[config.mk]
export PLATFORM = asap7
export DESIGN_NAME = ball_matrix_scan
export DESIGN_NICKNAME = d
export VERILOG_FILES = /design/src/rtl/ball_pkg.sv /design/src/rtl/matrix_row_pattern.sv /design/src/rtl/ball_matrix_scan.sv
export SDC_FILE = /design/constraint.sdc
export NUM_CORES = 1
export LEC_CHECK = 0
export BUFFER_PORTS_ARGS = -buffer_cell BUFx2_ASAP7_75t_R
export CAP_MARGIN = 20
export CORE_MARGIN = 3
export CORE_UTILIZATION = 52
export CORNER = WC
export DETAILED_ROUTE_END_ITERATION = 10
export PLACE_DENSITY = 0.8
export SLEW_MARGIN = 20
export SYNTH_ARGS = -nofsm -noshare
export SYNTH_HDL_FRONTEND = slang
export SYNTH_HIERARCHICAL = 1
export SYNTH_MINIMUM_KEEP_SIZE = 0
export SYNTH_SLANG_ARGS = --single-unit
[constraint.sdc]
# times in ps, capacitances in fF
create_clock -name clk -period 410 [get_ports clk]
set_input_delay 41 -clock clk [delete_from_list [all_inputs] [get_ports clk]]
set_output_delay 41 -clock clk [all_outputs]
set_load 2 [all_outputs]
[src/rtl/ball_pkg.sv]
// Shared definitions for the ping-pong LED-matrix scan driver: default
// matrix geometry, the per-row scan state and the blanked row-select value.
package ball_pkg;

  localparam int BALL_COLS = 8;
  localparam int BALL_ROWS = 8;
  localparam int BALL_XW   = $clog2(BALL_COLS);
  localparam int BALL_YW   = $clog2(BALL_ROWS);

  // All row selects released (rows are active-low); sliced to ROWS bits.
  localparam logic [63:0] ROW_OFF = '1;

  // Each row period starts blanked to hide ghosting, then drives the row.
  typedef enum logic {
    BLANK = 1'b0,
    DRIVE = 1'b1
  } scan_state_t;

endpackage

[src/rtl/matrix_row_pattern.sv]
// Combinational column pattern for one matrix row: ball pixel plus left
// (column 0) and right (column COLS-1) paddles, OR-ed together.
// Paddles clip at the bottom row; the ball is hidden while blink_on is low.
module matrix_row_pattern #(
  parameter int COLS       = 8,
  parameter int ROWS       = 8,
  parameter int PADDLE_LEN = 3
) (
  input  logic [$clog2(ROWS)-1:0] row,
  input  logic [$clog2(COLS)-1:0] ball_x,
  input  logic [$clog2(ROWS)-1:0] ball_y,
  input  logic [$clog2(ROWS)-1:0] paddle_l,
  input  logic [$clog2(ROWS)-1:0] paddle_r,
  input  logic                    blink_on,
  output logic [COLS-1:0]         pattern
);

  localparam int XW = $clog2(COLS);
  localparam int YW = $clog2(ROWS);
  localparam logic [YW:0] LEN = (YW+1)'(PADDLE_LEN);

  // One extra bit on the bottom edge keeps top+LEN from wrapping back to row 0.
  function automatic logic in_paddle(input logic [YW-1:0] top,
                                     input logic [YW-1:0] r);
    logic [YW:0] top_w;
    logic [YW:0] r_w;
    top_w = {1'b0, top};
    r_w   = {1'b0, r};
    return (top_w <= r_w) && (r_w < top_w + LEN);
  endfunction

  // Build the row pattern from ball and paddle positions.
  always_comb begin
    // NOTE: default assignment first so every path drives pattern; no latch.
    pattern = '0;
    if (blink_on && (ball_y == row)) begin
      for (int c = 0; c < COLS; c++) begin
        // A column code >= COLS matches no column, so it is simply not drawn.
        if (ball_x == XW'(c)) pattern[c] = 1'b1;
      end
    end
    if (in_paddle(paddle_l, row)) pattern[0]      = 1'b1;
    if (in_paddle(paddle_r, row)) pattern[COLS-1] = 1'b1;
  end

endmodule

[src/rtl/ball_matrix_scan.sv]
// Time-multiplexed LED-matrix scan driver for the ping-pong display.
// Scans one row per SCAN_DIV clocks, blanking the first BLANK_CYC clocks of
// each row. Positions are captured into pending registers and committed to
// the active set only at the frame boundary, so a frame never tears.
// Optional ball blinking is enabled by defining BALL_BLINK_EN.
module ball_matrix_scan
  import ball_pkg::*;
#(
  parameter int COLS       = BALL_COLS,
  parameter int ROWS       = BALL_ROWS,
  parameter int XW         = BALL_XW,
  parameter int YW         = BALL_YW,
  parameter int PADDLE_LEN = 3,
  parameter int SCAN_DIV   = 16,
  parameter int BLANK_CYC  = 2
`ifdef BALL_BLINK_EN
  ,
  parameter int BLINK_DIV  = 32
`endif
) (
  input  logic            clk,
  input  logic            rst,
  input  logic [XW-1:0]   X,
  input  logic [YW-1:0]   Y,
  input  logic [YW-1:0]   paddle_l,
  input  logic [YW-1:0]   paddle_r,
  input  logic            pos_valid,
  output logic [COLS-1:0] Sx,
  output logic [ROWS-1:0] Sy,
  output logic            frame_start
);

  localparam int DW = (SCAN_DIV > 1) ? $clog2(SCAN_DIV) : 1;

  logic [DW-1:0]   div_cnt;
  logic [YW-1:0]   row_idx;
  logic            div_last;
  logic            commit;
  scan_state_t     state_q;
  scan_state_t     state_d;

  logic [XW-1:0]   pend_x;
  logic [YW-1:0]   pend_y;
  logic [YW-1:0]   pend_pl;
  logic [YW-1:0]   pend_pr;
  logic [XW-1:0]   act_x;
  logic [YW-1:0]   act_y;
  logic [YW-1:0]   act_pl;
  logic [YW-1:0]   act_pr;

  logic            blink_on;
  logic [COLS-1:0] row_pat;
  logic [COLS-1:0] sx_d;
  logic [ROWS-1:0] sy_d;
  logic            fs_d;

  assign div_last = (div_cnt == DW'(SCAN_DIV - 1));
  assign commit   = div_last && (row_idx == YW'(ROWS - 1));

  // Row-period divider and row counter; row advances on the last divider tick.
  always_ff @(posedge clk or posedge rst) begin
    if (rst) begin
      // NOTE: sequential state uses non-blocking assignments so every
      // register samples pre-edge values regardless of statement order.
      div_cnt <= '0;
      row_idx <= '0;
    end else if (div_last) begin
      div_cnt <= '0;
      row_idx <= (row_idx == YW'(ROWS - 1)) ? '0 : row_idx + YW'(1);
    end else begin
      div_cnt <= div_cnt + DW'(1);
    end
  end

  // Scan state register.
  always_ff @(posedge clk or posedge rst) begin
    if (rst) state_q <= BLANK;
    else     state_q <= state_d;
  end

  // Next scan state plus next-cycle output values derived from counter state.
  always_comb begin
    state_d = state_q;
    sx_d    = '0;
    sy_d    = ROW_OFF[ROWS-1:0];
    fs_d    = (div_cnt == '0) && (row_idx == '0);
    case (state_q)
      BLANK: begin
        if (div_cnt == DW'(BLANK_CYC - 1)) state_d = DRIVE;
      end
      DRIVE: begin
        sx_d = row_pat;
        sy_d = ~(ROWS'(1) << row_idx);
        if (div_last) state_d = BLANK;
      end
      default: state_d = BLANK;
    endcase
  end

  // Registered matrix outputs; reset forces the display dark immediately.
  always_ff @(posedge clk or posedge rst) begin
    if (rst) begin
      Sx          <= '0;
      Sy          <= ROW_OFF[ROWS-1:0];
      frame_start <= 1'b0;
    end else begin
      Sx          <= sx_d;
      Sy          <= sy_d;
      frame_start <= fs_d;
    end
  end

  // Shadow registers: capture any time, commit only at the frame boundary.
  // A capture landing on the commit cycle goes straight to the active set.
  always_ff @(posedge clk or posedge rst) begin
    if (rst) begin
      pend_x  <= '0;
      pend_y  <= '0;
      pend_pl <= '0;
      pend_pr <= '0;
      act_x   <= '0;
      act_y   <= '0;
      act_pl  <= '0;
      act_pr  <= '0;
    end else begin
      if (pos_valid) begin
        pend_x  <= X;
        pend_y  <= Y;
        pend_pl <= paddle_l;
        pend_pr <= paddle_r;
      end
      if (commit) begin
        act_x  <= pos_valid ? X        : pend_x;
        act_y  <= pos_valid ? Y        : pend_y;
        act_pl <= pos_valid ? paddle_l : pend_pl;
        act_pr <= pos_valid ? paddle_r : pend_pr;
      end
    end
  end

`ifdef BALL_BLINK_EN
  localparam int FW = (BLINK_DIV > 1) ? $clog2(BLINK_DIV) : 1;
  logic [FW-1:0] frame_cnt;

  // Frame counter toggles ball visibility every BLINK_DIV frames, at commit.
  always_ff @(posedge clk or posedge rst) begin
    if (rst) begin
      frame_cnt <= '0;
      blink_on  <= 1'b1;
    end else if (commit) begin
      if (frame_cnt == FW'(BLINK_DIV - 1)) begin
        frame_cnt <= '0;
        blink_on  <= ~blink_on;
      end else begin
        frame_cnt <= frame_cnt + FW'(1);
      end
    end
  end
`else
  assign blink_on = 1'b1;
`endif

  matrix_row_pattern #(
    .COLS       (COLS),
    .ROWS       (ROWS),
    .PADDLE_LEN (PADDLE_LEN)
  ) u_pattern (
    .row      (row_idx),
    .ball_x   (act_x),
    .ball_y   (act_y),
    .paddle_l (act_pl),
    .paddle_r (act_pr),
    .blink_on (blink_on),
    .pattern  (row_pat)
  );

endmodule

Word-level counts from Yosys, hierarchy flattened
Cells that the tools add are included.
{"block": "totals", "word_cells": 65, "in_bits": 15, "register_bits": 49}
{"block": "op_classes", "n_addsub": 4, "n_lt_le_gt_ge": 4, "shift": 1, "muxes": 22, "n_reduce_logical": 7, "bitwise": 2, "n_eq_ne": 11}
{"op": "8-bit two-way mux", "n": 3}
{"op": "3-bit == test, second input constant", "n": 5}
{"op": "3-bit two-way mux", "n": 5}
{"op": "1-bit two-way mux", "n": 12}
{"op": "3-bit by 2-bit adder with 4-bit output, second input constant", "n": 2}
{"op": "3-bit by 4-bit less-than comparator with 1-bit output", "n": 2}
{"op": "8-bit inverter", "n": 1}
{"op": "1-bit by 3-bit << shifter with 8-bit output, first input constant", "n": 1}
{"op": "3-bit by 2-bit == test with 1-bit output, second input constant", "n": 2}
{"op": "3-bit less-or-equal comparator", "n": 2}
{"op": "3-bit logical NOT", "n": 2}
{"op": "4-bit by 1-bit adder with 4-bit output, second input constant", "n": 1}
{"op": "4-bit by 1-bit == test with 1-bit output, second input constant", "n": 1}
{"op": "4-bit == test, second input constant", "n": 1}
{"op": "1-bit logical AND", "n": 4}
{"op": "4-bit logical NOT", "n": 1}
{"op": "4-bit two-way mux", "n": 1}
{"op": "3-bit by 1-bit adder with 3-bit output, second input constant", "n": 1}
{"op": "3-bit by 1-bit == test with 1-bit output, second input constant", "n": 1}
{"op": "3-bit == test", "n": 1}
{"op": "1-bit one-hot mux with 2 select lines", "n": 1}
{"op": "1-bit inverter", "n": 1}

Logic depth before layout (Yosys ltp)
Gate-level depths: netlist of the first run.
{"block": "logic_depth", "depth_word": 5, "depth_mapped": 9, "ltp_nobuf": 7}

By module
The synthesis of the first run kept the hierarchy.
{"mod": "ball_matrix_scan", "n_inst": 1, "cells_each": 180, "area_per_inst_um2": 29.729}
{"mod": "matrix_row_pattern", "n_inst": 1, "cells_each": 42, "area_per_inst_um2": 4.010}

Worst setup path after synthesis of the first run
No wires, ideal clock.
{"block": "synth_path", "kind": "register -> register", "startpoint": "register row_idx[0]", "endpoint": "register Sx[0]", "required_time_ps": 376.1, "setup_slack_ps": -10.3, "arrival_time_ps": 386.4, "path_buffers": 2, "synth_period_minus_slack_ps": 420.3, "stages_incl_launch_ff": 8, "cell_sequence": "DFFASRHQNx1 BUFx3 INVx1 XNOR2x1 AND5x2 AO32x1 BUFx3 AND2x2"}
{"block": "synth_between", "elab_chain_len": 4, "elab_cells_between_ends": 7, "classes_between": "order compare: 2; eq/ne: 1; mux: 3; reduce/logical: 1"}
{"element": "start, declared", "line": "ball_matrix_scan.sv:36", "source": "logic [YW-1:0] row_idx;"}
{"element": "start signal, assigned", "line": "ball_matrix_scan.sv:69", "source": "row_idx <= (row_idx == YW'(ROWS - 1)) ? '0 : row_idx + YW'(1);"}
{"element": "3-bit by 4-bit less-than comparator with 1-bit output (tied with other cells)", "line": "matrix_row_pattern.sv:29", "source": "return (top_w <= r_w) && (r_w < top_w + LEN);"}
{"element": "1-bit logical AND or 8-bit two-way mux (tied branches)", "line": "matrix_row_pattern.sv:29, matrix_row_pattern.sv:36"}
{"element": "1-bit two-way mux (*)", "line": "matrix_row_pattern.sv:42", "source": "if (in_paddle(paddle_l, row)) pattern[0] = 1'b1;"}
{"element": "net row_pat[0]", "line": "ball_matrix_scan.sv:52", "source": "logic [COLS-1:0] row_pat;"}
{"element": "8-bit two-way mux (*)", "line": "ball_matrix_scan.sv:87", "source": "case (state_q)"}
{"element": "net sx_d[0]", "line": "ball_matrix_scan.sv:53", "source": "logic [COLS-1:0] sx_d;"}
{"element": "end signal, assigned", "line": "ball_matrix_scan.sv:103", "source": "Sx <= '0;"}
{"element": "end signal, assigned", "line": "ball_matrix_scan.sv:107", "source": "Sx <= sx_d;"}
{"element": "end, declared", "line": "ball_matrix_scan.sv:28", "source": "output logic [COLS-1:0] Sx,"}
The timed path passes the listed nets; every way through them passes the cells marked *.
A chain may end at the register's enable or synchronous reset.

Final worst setup path of the first run
{"block": "layout_path", "startpoint": "register row_idx[0]", "endpoint": "register Sx[7]"}
{"block": "layout_between", "elab_chain_len": 4, "elab_cells_between_ends": 7, "classes_between": "order compare: 2; eq/ne: 1; mux: 3; reduce/logical: 1"}
{"element": "3-bit by 4-bit less-than comparator with 1-bit output (tied with other cells)", "line": "matrix_row_pattern.sv:29"}
{"element": "1-bit logical AND or 8-bit two-way mux (tied branches)", "line": "matrix_row_pattern.sv:29, matrix_row_pattern.sv:36"}
{"element": "1-bit two-way mux (*)", "line": "matrix_row_pattern.sv:43", "source": "if (in_paddle(paddle_r, row)) pattern[COLS-1] = 1'b1;"}
{"element": "net row_pat[7]", "line": "ball_matrix_scan.sv:52"}
{"element": "8-bit two-way mux (*)", "line": "ball_matrix_scan.sv:87"}
{"element": "net sx_d[7]", "line": "ball_matrix_scan.sv:53"}
Marked as above.

==> flow_metrics.py, run 1 <==
metrics = {
    "outcome": {
        "status": "completed",
    },
    "global_route": {
        "grt_pass1_wl_um": 897,
        "grtUsageTotal_pct": 3.46,
        "grt_pass1_vias": 1960,
        "grt_max_degree": 28,
        "grt-ovfl-total": 0,
    },
    "drt": {
        "dr_total_vias": 2084,
        "finalWirelength_um": 542,
        "m2_length_um": 205,
        "post-route-drc-count": 0,
        "wl_m4_um": 65,
        "dr.pass1.iters": 4,
        "ant_nets": 0,
        "via_per_inst": 5.36,
        "m3_length_um": 255,
        "wl_per_cell_um": 1.39,
        "drt-initial-drc-count": 86,
    },
    "finish": {
        "final_cell_mix": "70 x BUFx2, 51 x TIEHIx1, 49 x DFFASRHQNx1, 40 x INVx1, 21 x AO21x1",
        "multi_input_area_um2": 11.9,
        "final_common_cell": "BUFx2",
        "final_util_pct": 69.1,
        "n_antenna_cell": 0,
        "n_fill_cell": 338,
        "layout-drive-gt1-share_pct": 33.6,
        "areaGrowthSynthToFinish_pct": 23.8,
        "final_nets": 348,
        "register_area_um2": 18.6,
    },
    "pwr": {
        "vdd_drop_max_uv": 1250,
        "switching_share_pct": 30.7,
        "p_total_w": 0.000139,
        "p_leak_nw": 448,
        "p_clk_share_pct": 33.0,
        "switchingPower_w": 0.0000428,
        "p_seq_share_pct": 56.1,
        "combPwrFrac_pct": 10.9,
        "p_per_area_nw_per_um2": 3340,
        "intPower_w": 0.0000962,
    },
    "clock_tree": {
        "postCtsSetupBuffers": 0,
        "cts_buffers": 5,
        "cts.clk_slew.worst_paths_ps": 65,
        "root_buffer": "BUFx2",
        "cts_tree": "done",
        "postCtsResizedCells": 0,
        "postCtsHoldBufs": 13,
        "ctsLongestPathBuffers": 2,
        "clkSinkCount": 49,
        "h-tree-depth": 2,
        "clock_latency_ps": 84,
    },
    "die": {
        "fp-row-count": 28,
        "dieArea_um2": 198,
        "die_w_um": 14.1,
        "initial_utilization_pct": 55.8,
        "chipHeight_um": 14.1,
        "core_area_um2": 60.4,
        "ioPinCount": 32,
    },
    "timing": {
        "worst_slack_ps": 15.4,
        "holdWs_ps": 6.72,
        "finalSetupViolations": 0,
        "tightest_slew_ps": 166,
        "slew_viol_final": 0,
        "period_needed_ps": 395,
        "hold_viol_final": 0,
        "clock_skew_ps": 9.20,
        "clock.fmax_mhz": 2530,
        "relSlewSlack_pct": 48.1,
        "fin_crit_sh_pct": 96.2,
        "fin_setup_tns_ps": 0,
        "rsz0062_at_grt": "false",
    },
    "critical_path": {
        "r2r_start": "row_idx[0]",
        "cp_max_fo": 9,
        "crit_required_ps": 467,
        "rr_endpoint": "Sx[7]",
        "setup.worst_path.class": "reg -> reg",
        "ff2ff_path_depth": 5,
        "arrival_ps": 451,
        "rrSetupSlack_ps": 15,
        "cp-start-kind": "flip-flop",
        "worstSetupEndpointType": "flip-flop",
    },
    "job": {
        "max_cap_violations": 0,
    },
    "min_path": {
        "hold-path-cell-count": 3,
        "min_to": "pend_pr[1]",
        "holdCritStartpoint": "paddle_r[1]",
        "hold_path.class": "in -> reg",
    },
    "yosys": {
        "ys_seq_area_share_pct": 55.1,
        "ys_seq_elements": 49,
        "avgSynthCellArea_um2": 0.152,
        "postSynthCellCount": 222,
        "yosys_warnings": 33,
        "synth_area_um2": 33.7,
        "ys_types": 26,
    },
    "placement": {
        "gp_congestion": 0.547,
        "hpwl_um": 433,
        "post-place-ws_ps": 30.2,
        "io_buffer_count": 31,
    },
}
area by class of cell:
cell class,count,area share [%]
tie,51,5.34
multi-input combinational,116,28.5
clock buffer,6,1.05
timing repair buffer,66,11.7
sequential,49,44.5
clock inverter,1,0.244
tap,56,3.91
inverter,44,4.75
cell families (layout without fill, tap and decap cells):
group | Yosys count | after routing | synth area share [%]
compound gates | 50 | 50 | 15.0
xor+xnor | 9 | 9 | 4.32
buf+inv | 56 | 117 | 9.51
flops | 49 | 49 | 55.1
other cells | 1 | 51 | 0.130
simple gates | 57 | 57 | 16.0
synth_stat cells:
| cell type | number | area (um^2) |
|---|---|---|
| OR4x1 | 4 | 0.408 |
| BUFx3 | 8 | 0.700 |
| AND5x2 | 1 | 0.292 |
| NAND2x1 | 4 | 0.350 |
| AND4x1 | 2 | 0.204 |
| INVx1 | 42 | 1.84 |
| BUFx6f | 1 | 0.146 |
| AO21x1 | 21 | 1.84 |
| AND3x1 | 8 | 0.700 |
| AND2x2 | 11 | 0.962 |
| TIEHIx1 | 1 | 0.0437 |
| BUFx12f | 1 | 0.262 |
| AND5x1 | 1 | 0.117 |
| AO33x2 | 1 | 0.146 |
| OR2x6 | 1 | 0.175 |
| XOR2x2 | 2 | 0.321 |
| DFFASRHQNx1 | 49 | 18.6 |
| XNOR2x1 | 1 | 0.175 |
| AO32x1 | 1 | 0.117 |
| OA21x2 | 13 | 1.33 |
| XNOR2x2 | 6 | 0.962 |
| OR3x1 | 12 | 1.05 |
| NOR2x1 | 13 | 1.14 |
| INVx2 | 2 | 0.117 |
| BUFx2 | 2 | 0.146 |
| OAI21x1 | 14 | 1.63 |
stage by stage:
| step | cell area, um^2 | std cells |
|---|---|---|
| floorplan | 35.9 | 272 |
| global placement | 39.5 | 358 |
| detailed placement | 39.5 | 358 |
| CTS | 41.0 | 378 |
| global route | 41.8 | 389 |
| finish | 41.8 | 389 |
how the worst max path moves through the flow:
stage / from / slack, ps / cells past startpoint / to
floorplan: row_idx[0] / 22 / 7 / Sx[0]
global placement: row_idx[0] / 35 / 5 / Sx[7]
detailed placement: row_idx[0] / 30 / 5 / Sx[7]
CTS: row_idx[0] / 15 / 5 / Sx[7]
global route: row_idx[0] / 7 / 5 / Sx[7]
finish: row_idx[0] / 15 / 5 / Sx[7]
power by group through the flow:
stage	Sequential (W)	Clock, W	Combinational, W
floorplan	0.0000806	0	0.00000959
global placement	0.0000806	0	0.0000120
detailed placement	0.0000806	0	0.0000120
CTS	0.0000782	0.0000468	0.0000136
global route	0.0000783	0.0000495	0.0000163
finish	0.0000782	0.0000460	0.0000152
routing by layer:
metal / share of wire, % / up-vias / GRT usage, %
M7: 0 / - / 0
M6: 0 / 0 / 0
M5: 3.0 / 0 / 1.16
M4: 12 / 18 / 2.28
M3: 47 / 84 / 6.39
M2: 38 / 1112 / 7.20
M1: - / 870 / -
critical path, cell delays in order, from the launching register on:
cell and delay [ps]:
DFFASRHQNx1 118, INVx2 48, XNOR2x1 49, AND5x1 74
AO33x2 48, AND2x2 30
sequential cells by signal, summed over array words and instances (netlist names):
signal / count
Sx: 8
state_q: 1
row_idx: 3
pend_pl: 3
div_cnt: 4
act_pr: 3
Sy: 8
pend_y: 3
act_x: 3
pend_pr: 3
frame_start: 1
pend_x: 3
act_pl: 3
act_y: 3
No activity file was read; power rests on OpenSTA's default activity.
==> run 2, diff against run 1 <==
Settings changed: CORE_ASPECT_RATIO set to 1.25.
==> run 2 against run 1 <==
Fmax rose by 6.5%. Die area rose by 0.31%. Critical path depth did not move. Sequential share of layout area rose by 0.34 points. Register-to-register slack improved by 24 ps. Global-route usage fell by 0.089 points. Utilization fell by 1.8 points. Clock skew fell by 0.88 ps. Power rose by 0.54%. Worst setup slack improved by 24 ps. Critical path type unchanged. Largest cell class unchanged. Highest routed layer unchanged.
==> flow_metrics.py, run 2 (same netlist as run 1, synthesis figures left out) <==
metrics = {
    "timing": {
        "slew_viol_final": 0,
        "period_needed_ps": 370,
        "clock.fmax_mhz": 2700,
        "relSlewSlack_pct": 49.5,
        "fin_setup_tns_ps": 0,
        "tightest_slew_ps": 161,
        "clock_skew_ps": 8.32,
        "finalSetupViolations": 0,
        "hold_viol_final": 0,
        "worst_slack_ps": 39.7,
        "fin_crit_sh_pct": 90.3,
        "rsz0062_at_grt": "false",
    },
    "placement": {
        "io_buffer_count": 31,
        "post-place-ws_ps": 49.7,
        "gp_congestion": 0.518,
        "hpwl_um": 435,
    },
    "finish": {
        "final_cell_mix": "63 x BUFx2, 51 x TIEHIx1, 49 x DFFASRHQNx1, 40 x INVx1, 21 x AO21x1",
        "reg.largest.list": "Sx: 8 flops, Sy: 8 flops, div_cnt: 4 flops",
        "final_nets": 341,
        "layout-drive-gt1-share_pct": 32.0,
        "final_common_cell": "BUFx2",
        "n_antenna_cell": 0,
        "areaGrowthSynthToFinish_pct": 22.9,
    },
    "clock_tree": {
        "postCtsResizedCells": 0,
        "clock_latency_ps": 80,
        "clkSinkCount": 49,
        "cts.clk_slew.worst_paths_ps": 58,
        "h-tree-depth": 2,
        "cts_tree": "done",
        "ctsLongestPathBuffers": 2,
        "cts_buffers": 5,
        "root_buffer": "BUFx2",
    },
    "die": {
        "fp-row-count": 32,
        "initial_utilization_pct": 54.8,
        "die_w_um": 13.2,
        "ioPinCount": 32,
        "chipHeight_um": 15.0,
        "core_area_um2": 61.6,
        "dieArea_um2": 198,
    },
    "global_route": {
        "grt_pass1_vias": 1983,
        "grt-ovfl-total": 0,
        "grt_max_degree": 26,
        "grt_pass1_wl_um": 894,
        "grtUsageTotal_pct": 3.37,
    },
    "drt": {
        "drt-initial-drc-count": 70,
        "wl_per_cell_um": 1.35,
        "m3_length_um": 258,
        "via_per_inst": 5.14,
        "dr_total_vias": 1999,
        "ant_nets": 0,
        "m2_length_um": 200,
        "finalWirelength_um": 525,
        "dr.pass1.iters": 3,
        "post-route-drc-count": 0,
        "wl_m4_um": 49,
    },
    "critical_path": {
        "worstSetupEndpointType": "flip-flop",
        "cp_max_fo": 4,
        "crit_required_ps": 464,
        "rrSetupSlack_ps": 40,
        "setup.worst_path.class": "reg -> reg",
        "arrival_ps": 424,
        "cp-start-kind": "flip-flop",
    },
    "pwr": {
        "p_leak_nw": 441,
        "p_per_area_nw_per_um2": 3380,
        "vdd_drop_max_uv": 1140,
    },
    "outcome": {
        "status": "completed",
    },
    "job": {
        "max_cap_violations": 0,
    },
    "min_path": {
        "hold_path.class": "in -> reg",
    },
}
## run 2: cell count changes in the layout (fill, tap and decap cells not counted), sizes merged
cell  before  now
BUF       72   65
INV       45   44
## run 2: report_power, final
group | switching, W | internal, W
Combinational | 0.00000837 | 0.00000528
Sequential | 0.00000108 | 0.0000769
Clock | 0.0000302 | 0.0000179
## run 2: final cells by class
cell class / instances / area, um^2
inverter: 44 / 1.98
multi-input combinational: 116 / 11.9
sequential: 49 / 18.6
timing repair buffer: 59 / 4.32
fill: 321 / 20.1
clock buffer: 6 / 0.569
tap: 64 / 1.87
tie: 51 / 2.23
## run 2: critical path, stage by stage (launching register included)
cell	delay, ps
DFFASRHQNx1	104
INVx1	41
XNOR2x2	49
AND5x1	72
AO33x2	49
AND2x2	30
## run 2: layer usage
| layer | vias up | track usage, % | part of all wire [%] |
|---|---|---|---|
| M7 | - | 0 | 0 |
| M5 | 0 | 1.02 | 3.2 |
| M2 | 1068 | 6.72 | 38 |
| M6 | 0 | 0 | 0 |
| M4 | 15 | 1.96 | 9.3 |
| M1 | 854 | - | - |
| M3 | 62 | 6.72 | 49 |
## run 2: final timing paths
path,to,from,depth (start not counted)
min in group asynchronous,div_cnt[3],rst,4
hold reg to reg,act_pl[2],act_pl[2],2
max in group asynchronous,act_pr[2],rst,5
hold / removal,pend_x[0],X[0],3
setup reg to reg,Sx[7],row_idx[1],5
setup / recovery,Sx[7],row_idx[1],5
## run 2: repair_timing
action,CTS,global route
hold endpoints to repair,23,0
hold buffers,14,0
endpoints found under the setup margin,0,0
setup buffers,0,0
## run 2: metrics by stage
step,cells,area (um^2),total power (W),util [%],hold WS [ps]
2_1_floorplan,272,35.9,0.0000902,-,53.7
3_3_place_gp,369,39.9,0.0000926,64.7,71.6
3_5_place_dp,369,39.9,0.0000928,64.7,71.7
4_1_cts,389,41.5,0.000141,67.3,6.90
5_1_grt,389,41.5,0.000145,67.3,1.98
6_report,389,41.5,0.000140,67.3,9.59
